Note: the PDK is modified. The flow below ran on IHP SG13G2 with a modified .lib file, in which the cells' delays, pin capacitances and power were randomly rescaled. The results are therefore not those of the original IHP SG13G2. The other PDK files (.lef, .gds, wire RC) are unchanged.

`src/rtl/fifo_uart_tx.sv`:
```
// FIFO-draining UART transmitter: pops one word per frame from an
// upstream FIFO and shifts it out 8N1-style with optional even parity.
module fifo_uart_tx #(
  parameter int data_width   = 8,
  parameter int clks_per_bit = 16,
  parameter bit parity_en    = 1'b0
) (
  input  logic                  clk,
  input  logic                  reset,
  output logic                  read_enable,
  input  logic [data_width-1:0] read_data,
  input  logic                  read_empty,
  output logic                  tx,
  output logic                  busy,
  output logic [15:0]           frames_sent
);

  localparam int CW = (clks_per_bit > 1) ? $clog2(clks_per_bit) : 1;
  localparam int BW = (data_width > 1) ? $clog2(data_width) : 1;
  localparam logic [CW-1:0] LAST_BAUD = CW'(clks_per_bit - 1);
  localparam logic [BW-1:0] LAST_BIT = BW'(data_width - 1);

  typedef enum logic [2:0] {
    IDLE,
    REQ,
    LOAD,
    START,
    DATA,
    PARITY,
    STOP
  } state_e;

  state_e                  state_q, state_d;
  logic [CW-1:0]           baud_q, baud_d;
  logic [BW-1:0]           bit_q, bit_d;
  logic [data_width-1:0]   shift_q, shift_d;
  logic [15:0]             frames_q, frames_d;
  logic                    tx_q, tx_d;
  logic                    re_q, re_d;
  logic                    baud_last;
  logic                    bit_last;

  always_comb begin
    state_d   = state_q;
    bit_d     = bit_q;
    shift_d   = shift_q;
    frames_d  = frames_q;
    baud_last = (baud_q == LAST_BAUD);
    bit_last  = (bit_q == LAST_BIT);
    unique case (state_q)
      IDLE: begin
        if (!read_empty) state_d = REQ;
      end
      REQ: state_d = LOAD;
      LOAD: begin
        shift_d = read_data;
        state_d = START;
      end
      START: begin
        if (baud_last) state_d = DATA;
      end
      DATA: begin
        if (baud_last) begin
          if (bit_last) begin
            bit_d   = '0;
            state_d = parity_en ? PARITY : STOP;
          end else begin
            bit_d = bit_q + BW'(1);
          end
        end
      end
      PARITY: begin
        if (baud_last) state_d = STOP;
      end
      STOP: begin
        if (baud_last) begin
          frames_d = frames_q + 16'd1;
          state_d  = read_empty ? IDLE : REQ;
        end
      end
      default: state_d = IDLE;
    endcase

    // baud count restarts at every bit boundary and state change
    if (baud_last || state_d != state_q || state_q == IDLE)
      baud_d = '0;
    else
      baud_d = baud_q + CW'(1);

    re_d = (state_d == REQ);

    unique case (state_d)
      START:   tx_d = 1'b0;
      DATA:    tx_d = shift_d[bit_d];
      PARITY:  tx_d = ^shift_d;
      default: tx_d = 1'b1;
    endcase
  end

  always_ff @(posedge clk) begin
    if (reset) begin
      state_q  <= IDLE;
      baud_q   <= '0;
      bit_q    <= '0;
      shift_q  <= '0;
      frames_q <= '0;
      tx_q     <= 1'b1;
      re_q     <= 1'b0;
    end else begin
      state_q  <= state_d;
      baud_q   <= baud_d;
      bit_q    <= bit_d;
      shift_q  <= shift_d;
      frames_q <= frames_d;
      tx_q     <= tx_d;
      re_q     <= re_d;
    end
  end

  assign read_enable = re_q;
  assign tx          = tx_q;
  assign busy        = (state_q != IDLE);
  assign frames_sent = frames_q;

endmodule

```
`config.mk`:
```
export PLATFORM = ihp-sg13g2
export DESIGN_NAME = fifo_uart_tx
export DESIGN_NICKNAME = d
export VERILOG_FILES = /design/src/rtl/fifo_uart_tx.sv
export SDC_FILE = /design/constraint.sdc
export NUM_CORES = 1
export LEC_CHECK = 0
export ABC_AREA = 1
export BUFFER_PORTS_ARGS = -buffer_cell sg13g2_buf_2
export CAP_MARGIN = 30
export CORE_UTILIZATION = 56
export DETAILED_ROUTE_END_ITERATION = 8
export HOLD_SLACK_MARGIN = 0.08
export LIB_FILES = /design/modified/sg13g2_stdcell_typ_1p20V_25C.lib
export PLACE_DENSITY = 0.81
export SKIP_LAST_GASP = 1
export SYNTH_ARGS = -nofsm -noshare
export SYNTH_HDL_FRONTEND = slang
export SYNTH_SLANG_ARGS = --single-unit
```
`constraint.sdc`:
```
create_clock -name clk -period 2.39 [get_ports clk]
set_input_delay 0.717 -clock clk [delete_from_list [all_inputs] [get_ports clk]]
set_output_delay 0.717 -clock clk [all_outputs]
set_load 0.05 [all_outputs]
```
`ihp-sg13g2_excerpts/config.mk`:
```
# Some lines of ihp-sg13g2/config.mk
# The design's config.mk overrides what is set with ?=.
export DONT_USE_CELLS += \
sg13g2_lgcp_1 \
sg13g2_sighold \
sg13g2_slgcp_1 \
sg13g2_dfrbp_2
export MIN_ROUTING_LAYER    ?= Metal2
export MAX_ROUTING_LAYER    ?= Metal5
```
`ihp-sg13g2_excerpts/tech.lef`:
```
# Some lines of ihp-sg13g2/lef/sg13g2_tech.lef
LAYER Metal2
  TYPE ROUTING ;
  DIRECTION VERTICAL ;
  PITCH 0.48 ;
  WIDTH 0.20 ;
END Metal2
LAYER Metal3
  TYPE ROUTING ;
  DIRECTION HORIZONTAL ;
  PITCH 0.42 ;
  WIDTH 0.20 ;
END Metal3
LAYER Metal4
  TYPE ROUTING ;
  DIRECTION VERTICAL ;
  PITCH 0.48 ;
  WIDTH 0.20 ;
END Metal4
LAYER Metal5
  TYPE ROUTING ;
  DIRECTION HORIZONTAL ;
  PITCH 0.42 ;
  WIDTH 0.20 ;
END Metal5
# Some lines of ihp-sg13g2/lef/sg13g2_stdcell.lef
SITE CoreSite
  CLASS CORE ;
  SIZE 0.48 BY 3.78 ;
END CoreSite
```
`ihp-sg13g2_excerpts/setRC.tcl`:
```
# Some lines of ihp-sg13g2/setRC.tcl
# kohm/um and pF/um, for estimates until the routed wires are extracted.
set_layer_rc -layer Metal2 -resistance 2.53519E-03 -capacitance 1.69121E-04
set_layer_rc -layer Metal3 -resistance 1.54329E-03 -capacitance 1.82832E-04
set_layer_rc -layer Metal4 -resistance 6.31424E-04 -capacitance 1.66454E-04
set_layer_rc -layer Metal5 -resistance 6.84051E-04 -capacitance 8.57431E-05
set_wire_rc -signal -resistance 2.07259E-03 -capacitance 1.73072E-04
set_wire_rc -clock -resistance 2.48603E-03 -capacitance 1.44812E-04
```
`ihp-sg13g2_excerpts/modified/cells.lib`:
```
/* Modified .lib (not the original IHP SG13G2 values) */
/* An excerpt, not the whole library; the values are the modified ones that the flow read. It holds,
   for a selection of cell families, the type with the most instances after synthesis. It also
   covers part of the worst setup path after layout. Delay tables are given for some arcs of that
   path, cut to the rows and columns near its slews and loads. The other tables are samples, cut to
   their first index points. Other cells, attributes and tables are omitted. */
/* /design/modified/sg13g2_stdcell_typ_1p20V_25C.lib (modified) */
library (sg13g2_stdcell_typ_1p20V_25C) {
  delay_model : table_lookup;
  capacitive_load_unit (1,pf);
  leakage_power_unit : "1pW";
  time_unit : "1ns";
  voltage_unit : "1V";
  nom_voltage : 1.2;
  power_lut_template (POWER_7x7ds1) {
    variable_1 : input_transition_time;
    variable_2 : total_output_net_capacitance;
  }
  lu_table_template (TIMING_DELAY_7x7ds1) {
    variable_1 : input_net_transition;
    variable_2 : total_output_net_capacitance;
  }
  power_lut_template (passive_POWER_7x1ds1) {
    variable_1 : input_transition_time;
  }
  cell (sg13g2_a21oi_1) {
    area : 9.072;
    cell_leakage_power : 162.557;
    pin (Y) {
      direction : "output";
      function : "!((A1*A2)+B1)";
      timing () {
        related_pin : "A1";
        timing_sense : negative_unate;
        timing_type : combinational;
        cell_rise (TIMING_DELAY_7x7ds1) {
          index_1 ("0.0186, 0.0966");
          index_2 ("0.001, 0.0234, 0.039");
          values ( \
            "0.0431574, 0.164407, 0.247237", \
            "0.066836, 0.194269, 0.277489" \
          );
        }
      }
      internal_power () {
        related_pin : "B1";
        rise_power (POWER_7x7ds1) {
          index_1 ("0.0186, 0.0966, 0.174");
          index_2 ("0.001, 0.0234, 0.039");
          values ( \
            "0.00315284, 0.00378189, 0.00372386", \
            "0.00306927, 0.00343201, 0.00349954", \
            "0.00328577, 0.00332439, 0.00340805" \
          );
        }
      }
    }
    pin (A1) {
      direction : "input";
      capacitance : 0.00343587;
      rise_capacitance : 0.00340395;
      fall_capacitance : 0.00346779;
    }
    pin (A2) {
      direction : "input";
      capacitance : 0.00347642;
      rise_capacitance : 0.00352923;
      fall_capacitance : 0.0034236;
    }
    pin (B1) {
      direction : "input";
      capacitance : 0.00328125;
      rise_capacitance : 0.00336163;
      fall_capacitance : 0.00320088;
    }
  }
  cell (sg13g2_and3_1) {
    area : 12.7008;
    cell_leakage_power : 269.858;
    pin (X) {
      direction : "output";
      function : "(A*B*C)";
      timing () {
        related_pin : "A";
        timing_sense : positive_unate;
        timing_type : combinational;
        cell_rise (TIMING_DELAY_7x7ds1) {
          index_1 ("0.0186, 0.0966");
          index_2 ("0.001, 0.0234, 0.039");
          values ( \
            "0.123164, 0.226746, 0.286975", \
            "0.166729, 0.271011, 0.331635" \
          );
        }
      }
    }
    pin (A) {
      direction : "input";
      capacitance : 0.00271322;
      rise_capacitance : 0.0027056;
      fall_capacitance : 0.00272083;
    }
    pin (B) {
      direction : "input";
      capacitance : 0.00269042;
      rise_capacitance : 0.00273549;
      fall_capacitance : 0.00264535;
    }
    pin (C) {
      direction : "input";
      capacitance : 0.00269905;
      rise_capacitance : 0.00275697;
      fall_capacitance : 0.00264113;
    }
  }
  cell (sg13g2_buf_1) {
    area : 7.2576;
    cell_leakage_power : 107.007;
    pin (X) {
      direction : "output";
      function : "A";
      timing () {
        related_pin : "A";
        timing_sense : positive_unate;
        timing_type : combinational;
        cell_rise (TIMING_DELAY_7x7ds1) {
          index_1 ("0.0186, 0.0966, 0.174");
          index_2 ("0.001, 0.0234");
          values ( \
            "0.0482099, 0.111856", \
            "0.0804851, 0.144751", \
            "0.100674, 0.165656" \
          );
        }
      }
    }
    pin (A) {
      direction : "input";
      capacitance : 0.00248973;
      rise_capacitance : 0.002522;
      fall_capacitance : 0.00245746;
    }
  }
  cell (sg13g2_dfrbpq_1) {
    area : 48.9888;
    cell_leakage_power : 581.988;
    pin (Q) {
      direction : "output";
      function : "IQ";
      timing () {
        related_pin : "CLK";
        timing_sense : non_unate;
        timing_type : rising_edge;
        cell_rise (TIMING_DELAY_7x7ds1) {
          index_1 ("0.0186, 0.0966");
          index_2 ("0.001, 0.0234, 0.039");
          values ( \
            "0.148496, 0.210478, 0.251628", \
            "0.184189, 0.246717, 0.287977" \
          );
        }
      }
    }
    pin (CLK) {
      direction : "input";
      capacitance : 0.00312974;
      rise_capacitance : 0.00335537;
      fall_capacitance : 0.0028665;
      internal_power () {
        rise_power (passive_POWER_7x1ds1) {
          index_1 ("0.0186, 0.0966");
          values ( \
            "0.0107154, 0.0103407" \
          );
        }
      }
    }
    pin (D) {
      direction : "input";
      capacitance : 0.00160417;
      rise_capacitance : 0.00159277;
      fall_capacitance : 0.00161558;
    }
    pin (RESET_B) {
      direction : "input";
      capacitance : 0.00574793;
      rise_capacitance : 0.00575915;
      fall_capacitance : 0.00573857;
    }
    ff (IQ,IQN) {
      clear : "RESET_B'";
      clocked_on : "CLK";
      next_state : "D";
    }
  }
  cell (sg13g2_inv_1) {
    area : 5.4432;
    cell_leakage_power : 118.446;
    pin (Y) {
      direction : "output";
      function : "!(A)";
    }
    pin (A) {
      direction : "input";
      capacitance : 0.00298215;
      rise_capacitance : 0.00303597;
      fall_capacitance : 0.00292834;
    }
  }
  cell (sg13g2_inv_2) {
    area : 7.2576;
    pin (Y) {
      direction : "output";
      function : "!(A)";
      timing () {
        related_pin : "A";
        timing_sense : negative_unate;
        timing_type : combinational;
        cell_fall (TIMING_DELAY_7x7ds1) {
          index_1 ("0.0966, 0.174");
          index_2 ("0.001, 0.0468");
          values ( \
            "0.050985, 0.174701", \
            "0.0640137, 0.225273" \
          );
        }
      }
    }
    pin (A) {
      direction : "input";
      capacitance : 0.00590188;
      rise_capacitance : 0.00600746;
      fall_capacitance : 0.00579628;
    }
  }
  cell (sg13g2_nand2_1) {
    area : 7.2576;
    cell_leakage_power : 86.9328;
    pin (Y) {
      direction : "output";
      function : "!(A*B)";
    }
    pin (A) {
      direction : "input";
      capacitance : 0.00297251;
      rise_capacitance : 0.00301547;
      fall_capacitance : 0.00292955;
    }
    pin (B) {
      direction : "input";
      capacitance : 0.00306746;
      rise_capacitance : 0.00318891;
      fall_capacitance : 0.00294601;
    }
  }
  cell (sg13g2_nand2_2) {
    area : 10.8864;
    pin (Y) {
      direction : "output";
      function : "!(A*B)";
      timing () {
        related_pin : "A";
        timing_sense : negative_unate;
        timing_type : combinational;
        cell_fall (TIMING_DELAY_7x7ds1) {
          index_1 ("0.0186, 0.0966, 0.174, 0.3294");
          index_2 ("0.001, 0.0468");
          values ( \
            "0.0374746, 0.173457", \
            "0.0656967, 0.229345", \
            "0.0816202, 0.277888", \
            "0.103053, 0.354263" \
          );
        }
      }
    }
    pin (A) {
      direction : "input";
      capacitance : 0.00575937;
      rise_capacitance : 0.00585475;
      fall_capacitance : 0.005664;
    }
    pin (B) {
      direction : "input";
      capacitance : 0.00588452;
      rise_capacitance : 0.00613088;
      fall_capacitance : 0.00563817;
    }
  }
  cell (sg13g2_nand3_1) {
    area : 9.072;
    pin (Y) {
      direction : "output";
      function : "!(A*B*C)";
      timing () {
        related_pin : "C";
        timing_sense : negative_unate;
        timing_type : combinational;
        cell_fall (TIMING_DELAY_7x7ds1) {
          index_1 ("0.174, 0.3294, 0.6408");
          index_2 ("0.001, 0.0234");
          values ( \
            "0.13485, 0.337747", \
            "0.166386, 0.398829", \
            "0.207534, 0.499999" \
          );
        }
      }
    }
    pin (A) {
      direction : "input";
      capacitance : 0.00296616;
      rise_capacitance : 0.00300321;
      fall_capacitance : 0.00292911;
    }
    pin (B) {
      direction : "input";
      capacitance : 0.00309977;
      rise_capacitance : 0.00320836;
      fall_capacitance : 0.00299119;
    }
    pin (C) {
      direction : "input";
      capacitance : 0.00306855;
      rise_capacitance : 0.00319326;
      fall_capacitance : 0.00294383;
    }
  }
  cell (sg13g2_nor2_1) {
    area : 7.2576;
    cell_leakage_power : 122.727;
    pin (Y) {
      direction : "output";
      function : "!(A+B)";
      internal_power () {
        related_pin : "B";
        rise_power (POWER_7x7ds1) {
          index_1 ("0.0186, 0.0966, 0.174");
          index_2 ("0.001, 0.0234, 0.039");
          values ( \
            "0.00249055, 0.00295639, 0.00295918", \
            "0.00239755, 0.00267397, 0.00271358", \
            "0.00256935, 0.00264931, 0.00267054" \
          );
        }
      }
    }
    pin (A) {
      direction : "input";
      capacitance : 0.00310149;
      rise_capacitance : 0.00307242;
      fall_capacitance : 0.00313056;
    }
    pin (B) {
      direction : "input";
      capacitance : 0.00297744;
      rise_capacitance : 0.00305263;
      fall_capacitance : 0.00290225;
    }
  }
  cell (sg13g2_nor2_2) {
    area : 10.8864;
    pin (Y) {
      direction : "output";
      function : "!(A+B)";
      timing () {
        related_pin : "B";
        timing_sense : negative_unate;
        timing_type : combinational;
        cell_rise (TIMING_DELAY_7x7ds1) {
          index_1 ("0.174, 0.3294");
          index_2 ("0.001, 0.0234");
          values ( \
            "0.0745752, 0.193936", \
            "0.0921509, 0.245996" \
          );
        }
      }
    }
    pin (A) {
      direction : "input";
      capacitance : 0.00591939;
      rise_capacitance : 0.00587275;
      fall_capacitance : 0.00596602;
    }
    pin (B) {
      direction : "input";
      capacitance : 0.00571641;
      rise_capacitance : 0.00586614;
      fall_capacitance : 0.00556666;
    }
  }
  cell (sg13g2_nor2b_2) {
    area : 12.7008;
    pin (Y) {
      direction : "output";
      function : "!(A+!B_N)";
      timing () {
        related_pin : "A";
        timing_sense : negative_unate;
        timing_type : combinational;
        cell_rise (TIMING_DELAY_7x7ds1) {
          index_1 ("0.0186, 0.0966");
          index_2 ("0.001, 0.0468, 0.078");
          values ( \
            "0.0368663, 0.200302, 0.30851", \
            "0.0615664, 0.242692, 0.351068" \
          );
        }
      }
    }
    pin (A) {
      direction : "input";
      capacitance : 0.00578508;
      rise_capacitance : 0.00594454;
      fall_capacitance : 0.00562564;
    }
    pin (B_N) {
      direction : "input";
      capacitance : 0.00273408;
      rise_capacitance : 0.00277952;
      fall_capacitance : 0.00268864;
    }
  }
  cell (sg13g2_nor3_2) {
    area : 16.3296;
    pin (Y) {
      direction : "output";
      function : "!(A+B+C)";
      timing () {
        related_pin : "C";
        timing_sense : negative_unate;
        timing_type : combinational;
        cell_rise (TIMING_DELAY_7x7ds1) {
          index_1 ("0.0186, 0.0966, 0.174, 0.3294");
          index_2 ("0.001, 0.0468");
          values ( \
            "0.0555575, 0.304231", \
            "0.0834329, 0.339407", \
            "0.100549, 0.376138", \
            "0.124066, 0.44737" \
          );
        }
      }
    }
    pin (A) {
      direction : "input";
      capacitance : 0.00587488;
      rise_capacitance : 0.00580779;
      fall_capacitance : 0.00594198;
    }
    pin (B) {
      direction : "input";
      capacitance : 0.00586684;
      rise_capacitance : 0.00586515;
      fall_capacitance : 0.00586851;
    }
    pin (C) {
      direction : "input";
      capacitance : 0.00568329;
      rise_capacitance : 0.00585801;
      fall_capacitance : 0.00550855;
    }
  }
  cell (sg13g2_o21ai_1) {
    area : 9.072;
    cell_leakage_power : 189.96;
    pin (Y) {
      direction : "output";
      function : "!((A1+A2)*B1)";
      timing () {
        related_pin : "A1";
        timing_sense : negative_unate;
        timing_type : combinational;
        cell_rise (TIMING_DELAY_7x7ds1) {
          index_1 ("0.0186, 0.0966, 0.174");
          index_2 ("0.001, 0.0234");
          values ( \
            "0.0634994, 0.212446", \
            "0.0905809, 0.24323", \
            "0.10819, 0.269577" \
          );
        }
      }
    }
    pin (A1) {
      direction : "input";
      capacitance : 0.00323669;
      rise_capacitance : 0.00332561;
      fall_capacitance : 0.00314776;
    }
    pin (A2) {
      direction : "input";
      capacitance : 0.00320698;
      rise_capacitance : 0.00338644;
      fall_capacitance : 0.00302751;
    }
    pin (B1) {
      direction : "input";
      capacitance : 0.00308124;
      rise_capacitance : 0.00316764;
      fall_capacitance : 0.00299485;
    }
  }
  cell (sg13g2_or2_1) {
    area : 9.072;
    cell_leakage_power : 134.427;
    pin (X) {
      direction : "output";
      function : "(A+B)";
      timing () {
        related_pin : "A";
        timing_sense : positive_unate;
        timing_type : combinational;
        cell_rise (TIMING_DELAY_7x7ds1) {
          index_1 ("0.0186, 0.0966");
          index_2 ("0.001, 0.0234, 0.039");
          values ( \
            "0.0670764, 0.145586, 0.197271", \
            "0.111301, 0.190433, 0.242182" \
          );
        }
      }
    }
    pin (A) {
      direction : "input";
      capacitance : 0.00237;
      rise_capacitance : 0.00236093;
      fall_capacitance : 0.00237906;
    }
    pin (B) {
      direction : "input";
      capacitance : 0.00220524;
      rise_capacitance : 0.002255;
      fall_capacitance : 0.00215546;
    }
  }
  cell (sg13g2_tiehi) {
    area : 7.2576;
    cell_leakage_power : 124.842;
    pin (L_HI) {
      direction : "output";
      function : "1";
    }
  }
  cell (sg13g2_xnor2_1) {
    area : 14.5152;
    cell_leakage_power : 268.778;
    pin (Y) {
      direction : "output";
      function : "!(A^B)";
      timing () {
        related_pin : "A";
        timing_sense : non_unate;
        timing_type : combinational;
        cell_rise (TIMING_DELAY_7x7ds1) {
          index_1 ("0.0186, 0.0966");
          index_2 ("0.001, 0.0234");
          values ( \
            "0.0489565, 0.167773", \
            "0.073744, 0.196725" \
          );
        }
      }
    }
    pin (A) {
      direction : "input";
      capacitance : 0.0075332;
      rise_capacitance : 0.00757767;
      fall_capacitance : 0.00748872;
    }
    pin (B) {
      direction : "input";
      capacitance : 0.00681834;
      rise_capacitance : 0.00684688;
      fall_capacitance : 0.00678979;
    }
  }
}
```
# results with the modified .lib
Use of the excerpt's cells after synthesis
{"cell": "nor2_1", "n": 38, "area_um2": 275.8}
{"cell": "dfrbpq_1", "n": 36, "area_um2": 1763.6}
{"cell": "inv_1", "n": 26, "area_um2": 141.5}
{"cell": "a21oi_1", "n": 20, "area_um2": 181.4}
{"cell": "nand2_1", "n": 17, "area_um2": 123.4}
{"cell": "xnor2_1", "n": 10, "area_um2": 145.2}
{"cell": "o21ai_1", "n": 6, "area_um2": 54.4}
{"cell": "nand3_1", "n": 5, "area_um2": 45.4}
{"cell": "buf_1", "n": 4, "area_um2": 29.0}
{"cell": "nor3_2", "n": 3, "area_um2": 49.0}
{"cell": "nand2_2", "n": 3, "area_um2": 32.7}
{"cell": "and3_1", "n": 1, "area_um2": 12.7}
{"cell": "nor2b_2", "n": 1, "area_um2": 12.7}
{"cell": "nor2_2", "n": 1, "area_um2": 10.9}
{"cell": "or2_1", "n": 1, "area_um2": 9.1}
{"cell": "inv_2", "n": 1, "area_um2": 7.3}
{"cell": "tiehi", "n": 1, "area_um2": 7.3}
{"cell": "types not in the excerpt (9)", "n": 42, "area_um2": 408.2}
{"cell": "total", "n": 216, "area_um2": 3309.5}

Slew, load and delay along the final worst setup path
Extracted parasitics: loads include the wires, and delays are computed at the effective capacitance, not at the whole load.
{"block": "layout_path_start", "path_type": "register to register", "launch_clock_arrival_ns": 0.2153}
{"cell": "dfrbpq_1", "pins": "CLK to Q", "edges": "rise to rise", "wire_delay_in_ns": 0.0000, "input_transition_ns": 0.0382, "fanout": 3, "load_pF": 0.0148, "cell_delay_ns": 0.1958}
{"cell": "nand2_2", "pins": "A to Y", "edges": "rise to fall", "wire_delay_in_ns": 0.0000, "input_transition_ns": 0.0652, "fanout": 3, "load_pF": 0.0156, "cell_delay_ns": 0.1030}
{"cell": "nor3_2", "pins": "A to Y", "edges": "fall to rise", "wire_delay_in_ns": 0.0001, "input_transition_ns": 0.0852, "fanout": 4, "load_pF": 0.0183, "cell_delay_ns": 0.2031}
{"cell": "nand2_2", "pins": "A to Y", "edges": "rise to fall", "wire_delay_in_ns": 0.0003, "input_transition_ns": 0.1783, "fanout": 6, "load_pF": 0.0267, "cell_delay_ns": 0.1931}
{"cell": "nor3_2", "pins": "C to Y", "edges": "fall to rise", "wire_delay_in_ns": 0.0002, "input_transition_ns": 0.1558, "fanout": 4, "load_pF": 0.0190, "cell_delay_ns": 0.2028}
{"cell": "nand3_1", "pins": "C to Y", "edges": "rise to fall", "wire_delay_in_ns": 0.0003, "input_transition_ns": 0.1952, "fanout": 3, "load_pF": 0.0140, "cell_delay_ns": 0.2590}
{"cell": "nor3_2", "pins": "C to Y", "edges": "fall to rise", "wire_delay_in_ns": 0.0001, "input_transition_ns": 0.1964, "fanout": 4, "load_pF": 0.0155, "cell_delay_ns": 0.1934}
{"cell": "nand3_1", "pins": "C to Y", "edges": "rise to fall", "wire_delay_in_ns": 0.0001, "input_transition_ns": 0.1782, "fanout": 3, "load_pF": 0.0157, "cell_delay_ns": 0.2690}
{"cell": "nor2_2", "pins": "B to Y", "edges": "fall to rise", "wire_delay_in_ns": 0.0002, "input_transition_ns": 0.2120, "fanout": 3, "load_pF": 0.0142, "cell_delay_ns": 0.1544}
{"cell": "inv_2", "pins": "A to Y", "edges": "rise to fall", "wire_delay_in_ns": 0.0001, "input_transition_ns": 0.1295, "fanout": 2, "load_pF": 0.0110, "cell_delay_ns": 0.0868}
{"cell": "nor2b_2", "pins": "A to Y", "edges": "fall to rise", "wire_delay_in_ns": 0.0001, "input_transition_ns": 0.0593, "fanout": 2, "load_pF": 0.0080, "cell_delay_ns": 0.0761}
{"cell": "nor2_1", "pins": "B to Y", "edges": "rise to fall", "wire_delay_in_ns": 0.0001, "input_transition_ns": 0.0673, "fanout": 1, "load_pF": 0.0044, "cell_delay_ns": 0.0547}
{"cell": "nor2_1", "pins": "B to Y", "edges": "fall to rise", "wire_delay_in_ns": 0.0000, "input_transition_ns": 0.0378, "fanout": 1, "load_pF": 0.0020, "cell_delay_ns": 0.0564}
{"block": "layout_path_end", "arrival_time_ns": 2.2645, "t_required_ns": 2.4924, "setup_slack_ns": 0.2279}

# results with the modified .lib
==> flow_summary.ini <==
[run_status]
status = finished clean

[worst_hold_path]
hold_path_depth = 1
class_of_the_most_critical_hold_timing_path = reg -> reg

[setup_path]
worst_ep_required_time_ns = 2.49
r2r_cells = 12
critPathCaptureType = register
worst_setup_path_startpoint = baud_q[0]$_SDFF_PP0_
worst_r2r_startpoint = baud_q[0]$_SDFF_PP0_
critical_path.endpoint = frames_sent[14]$_SDFFE_PP0P_
worstSetupStartpointType = register
reg_to_reg_setup_timing_slack_ns = 0.23
path_class = reg -> reg
critPathArrivalTime_ns = 2.26
crit_fanout = 6
reg2reg_capture_point = frames_sent[14]$_SDFFE_PP0P_

[flow_run]
max_cap_violations = 0

[route]
routed_wl_um = 5190
remaining_drc_errors = 0
drt_first_pass_iters = 4
antenna_violating_nets_post_route = 0
drt_iter0_drc = 56
wl_per_cell_um = 17.4
viasPerCell = 5.00
detailroute.via_count = 1490

[placed_design]
detailed_placer_s_ending_hpwl_um = 4140
pre_cts_ws_ns = 0.200
portBuffers = 29
globalplace.congestion = 0.472

[timing]
pnr_worst_setup_slack_ns = 0.228
timing.clock.skew_ns = 0.00342
worst_slew_margin_rel_pct = 85.7
setup_total_negative_slack_ns = 0
period_minus_slack_ns = 2.16
finalSetupViolations = 0
max_slew.worst_pin.slew_ns = 0.360
hold_viol = 0
grt_setup_unrepaired = no
fmax_ghz = 0.463
post-route-period-util_pct = 90.5
drv_fanout = 0
timing.final.max_slew_violations = 0
whs_ns = 0.299

[power]
comb_power_share_pct = 23.0
netSwitchingFraction_pct = 24.5
p_clk_share_pct = 18.8
seq_power_share_pct = 58.2
vdd_ir_drop_max_mv = 5.92
total_switching_power_uw = 370
powerDensity_nw_per_um2 = 377
power_report.internal_total_uw = 1140
p_leak_uw = 0.181

[logic_synthesis]
yosysSeqAreaShare_pct = 53.3
postSynthAreaPerCell_um2 = 15.3
netlist_area_um2 = 3310
netlist.area_leader.share_pct = 53.3
dominantRegCellSynth = dfrbpq_1
synth_top_cells_by_area = dfrbpq_1, nor2_1, a21oi_1
ys_seq_elements = 36
syn_inst = 216
synth-warning-count = 1
synth_largest_area_cell = dfrbpq_1
synth.distinct_cells = 26

[clock_network]
clk_slew_on_worst_s_h_paths_ns = 0.04
tritoncts_clock_tree = done
insertion_delay_ns = 0.22
cts.root.buffer_cell = buf_4
cts.path.max_buffers = 2
cts_inserted_buffers = 9
max_h_tree_level = 3
postCtsResizedCells = 0
cts_num_sinks = 36
cts-hold-fix-buffers = 0

[floorplanning]
starting_utilization_of_the_core_area_pct = 60.4
core_area_um2 = 5480
tapCellCount = 0
ioPinCount = 30
fp-row-count = 19
floorplan.die.width_um = 112
dieHeight_um = 112
dieArea_um2 = 12500

[global_route]
first_global_vias = 1489
grt_util_all_layers_pct = 6.16
grt_max_degree = 9
grt.overflow.total = 0
antenna_found_initial = 0
wire_length_of_the_first_global_routing_pass_um = 8450

[cells_and_area]
final_layout_size_suffix_gt1_share_pct = 16.1
n_antenna_cell = 0
seqCellArea_um2 = 1760
area_occupied_by_multi_input_gates_um2 = 1350
layout.filler_cells = 289
syn2layout_area_growth_pct = 21.3
design.final.nets = 307
metrics by stage:
step	total power, uW	instance area (um^2)	std cells	utilization, %
detailed placement	1240	3830	281	69.9
finish	1510	4020	298	73.3
global route	1590	4020	298	73.3
CTS	1520	3990	294	72.7
global placement	1230	3830	281	69.9
floorplan	1170	3560	251	-
worst min path at each step:
stage | startpoint | end | slack [ns]
after floorplan | baud_q[0]$_SDFF_PP0_ | baud_q[0]$_SDFF_PP0_ | 0.26
after global placement | baud_q[0]$_SDFF_PP0_ | baud_q[0]$_SDFF_PP0_ | 0.27
after detailed placement | baud_q[0]$_SDFF_PP0_ | baud_q[0]$_SDFF_PP0_ | 0.29
after CTS | baud_q[0]$_SDFF_PP0_ | baud_q[0]$_SDFF_PP0_ | 0.30
after global routing | baud_q[0]$_SDFF_PP0_ | baud_q[0]$_SDFF_PP0_ | 0.32
final | baud_q[0]$_SDFF_PP0_ | baud_q[0]$_SDFF_PP0_ | 0.30
final cells by class:
class                           count  area share, %
Sequential cell                    36           43.9
Multi-Input combinational cell    147           33.6
Timing Repair Buffer               38           8.18
Tie cell                           36           6.51
Inverter                           28           3.98
Clock buffer                        9           3.25
Clock inverter                      4          0.542
power groups by stage:
stage          registers (uW)  clock network (uW)  logic (uW)
2_1_floorplan             899                   0         269
3_3_place_gp              888                   0         343
3_5_place_dp              890                   0         348
4_1_cts                   881                 293         349
5_1_grt                   884                 323         379
6_report                  880                 284         348
cells by family after synthesis:
family | count (synthesis) | share of synthesized area [%]
flops | 36 | 53.3
simple gates | 108 | 28.0
buf+inv | 32 | 5.70
xor+xnor | 12 | 5.26
compound gates | 27 | 7.57
other cells | 1 | 0.219
what timing repair did:
| item | in CTS | in global routing |
|---|---|---|
| hold endpoints to repair | 0 | 0 |
| setup endpoints to repair | 0 | 3 |
| setup buffers | 0 | 4 |
layer usage:
| layer | global-route usage (%) | wire length (um) | vias to the layer above |
|---|---|---|---|
| Metal5 | 0 | 0 | - |
| Metal4 | 0 | 70 | 0 |
| Metal3 | 9.45 | 2150 | 25 |
| Metal2 | 16.0 | 2970 | 615 |
| Metal1 | - | - | 850 |
worst max-delay path, cell delays in order (launching register included):
cell,delay [ns]
dfrbpq_1,0.20
nand2_2,0.10
nor3_2,0.20
nand2_2,0.19
nor3_2,0.20
nand3_1,0.26
nor3_2,0.19
nand3_1,0.27
nor2_2,0.15
inv_2,0.09
nor2b_2,0.08
nor2_1,0.05
nor2_1,0.06
synth_stat cells, types with 2 or more instances:
cell type and instances:
dfrbpq_1 36, inv_1 26, a21oi_1 20, nor2_1 38, o21ai_1 6, xnor2_1 10, nor3_2 3, buf_1 4
nor2b_1 14, nand3_1 5, xor2_1 2, nor3_1 19, nand2_2 3, nand2_1 17, nand4_1 2
layout by cell type (no fill, tap or decap), drive strengths merged:
cell type and count:
buf 47, nor2 39, dfrbpq 36, tiehi 36, inv 32, nor3 22, a21oi 20, nand2 20
nor2b 15, xnor2 10, o21ai 6, nand3 5, nand4 2, xor2 2, nor4 1, or2 1
a221oi 1, nand2b 1, nand3b 1, and3 1
registers in the layout, summed over array words and instances, names as in the netlist:
| signal | flops |
|---|---|
| tx | 1 |
| read_enable | 1 |
| bit_q | 3 |
| frames_sent | 16 |
| state_q | 3 |
| shift_q | 8 |
| baud_q | 4 |
No activity file was read; power rests on OpenSTA's default activity.
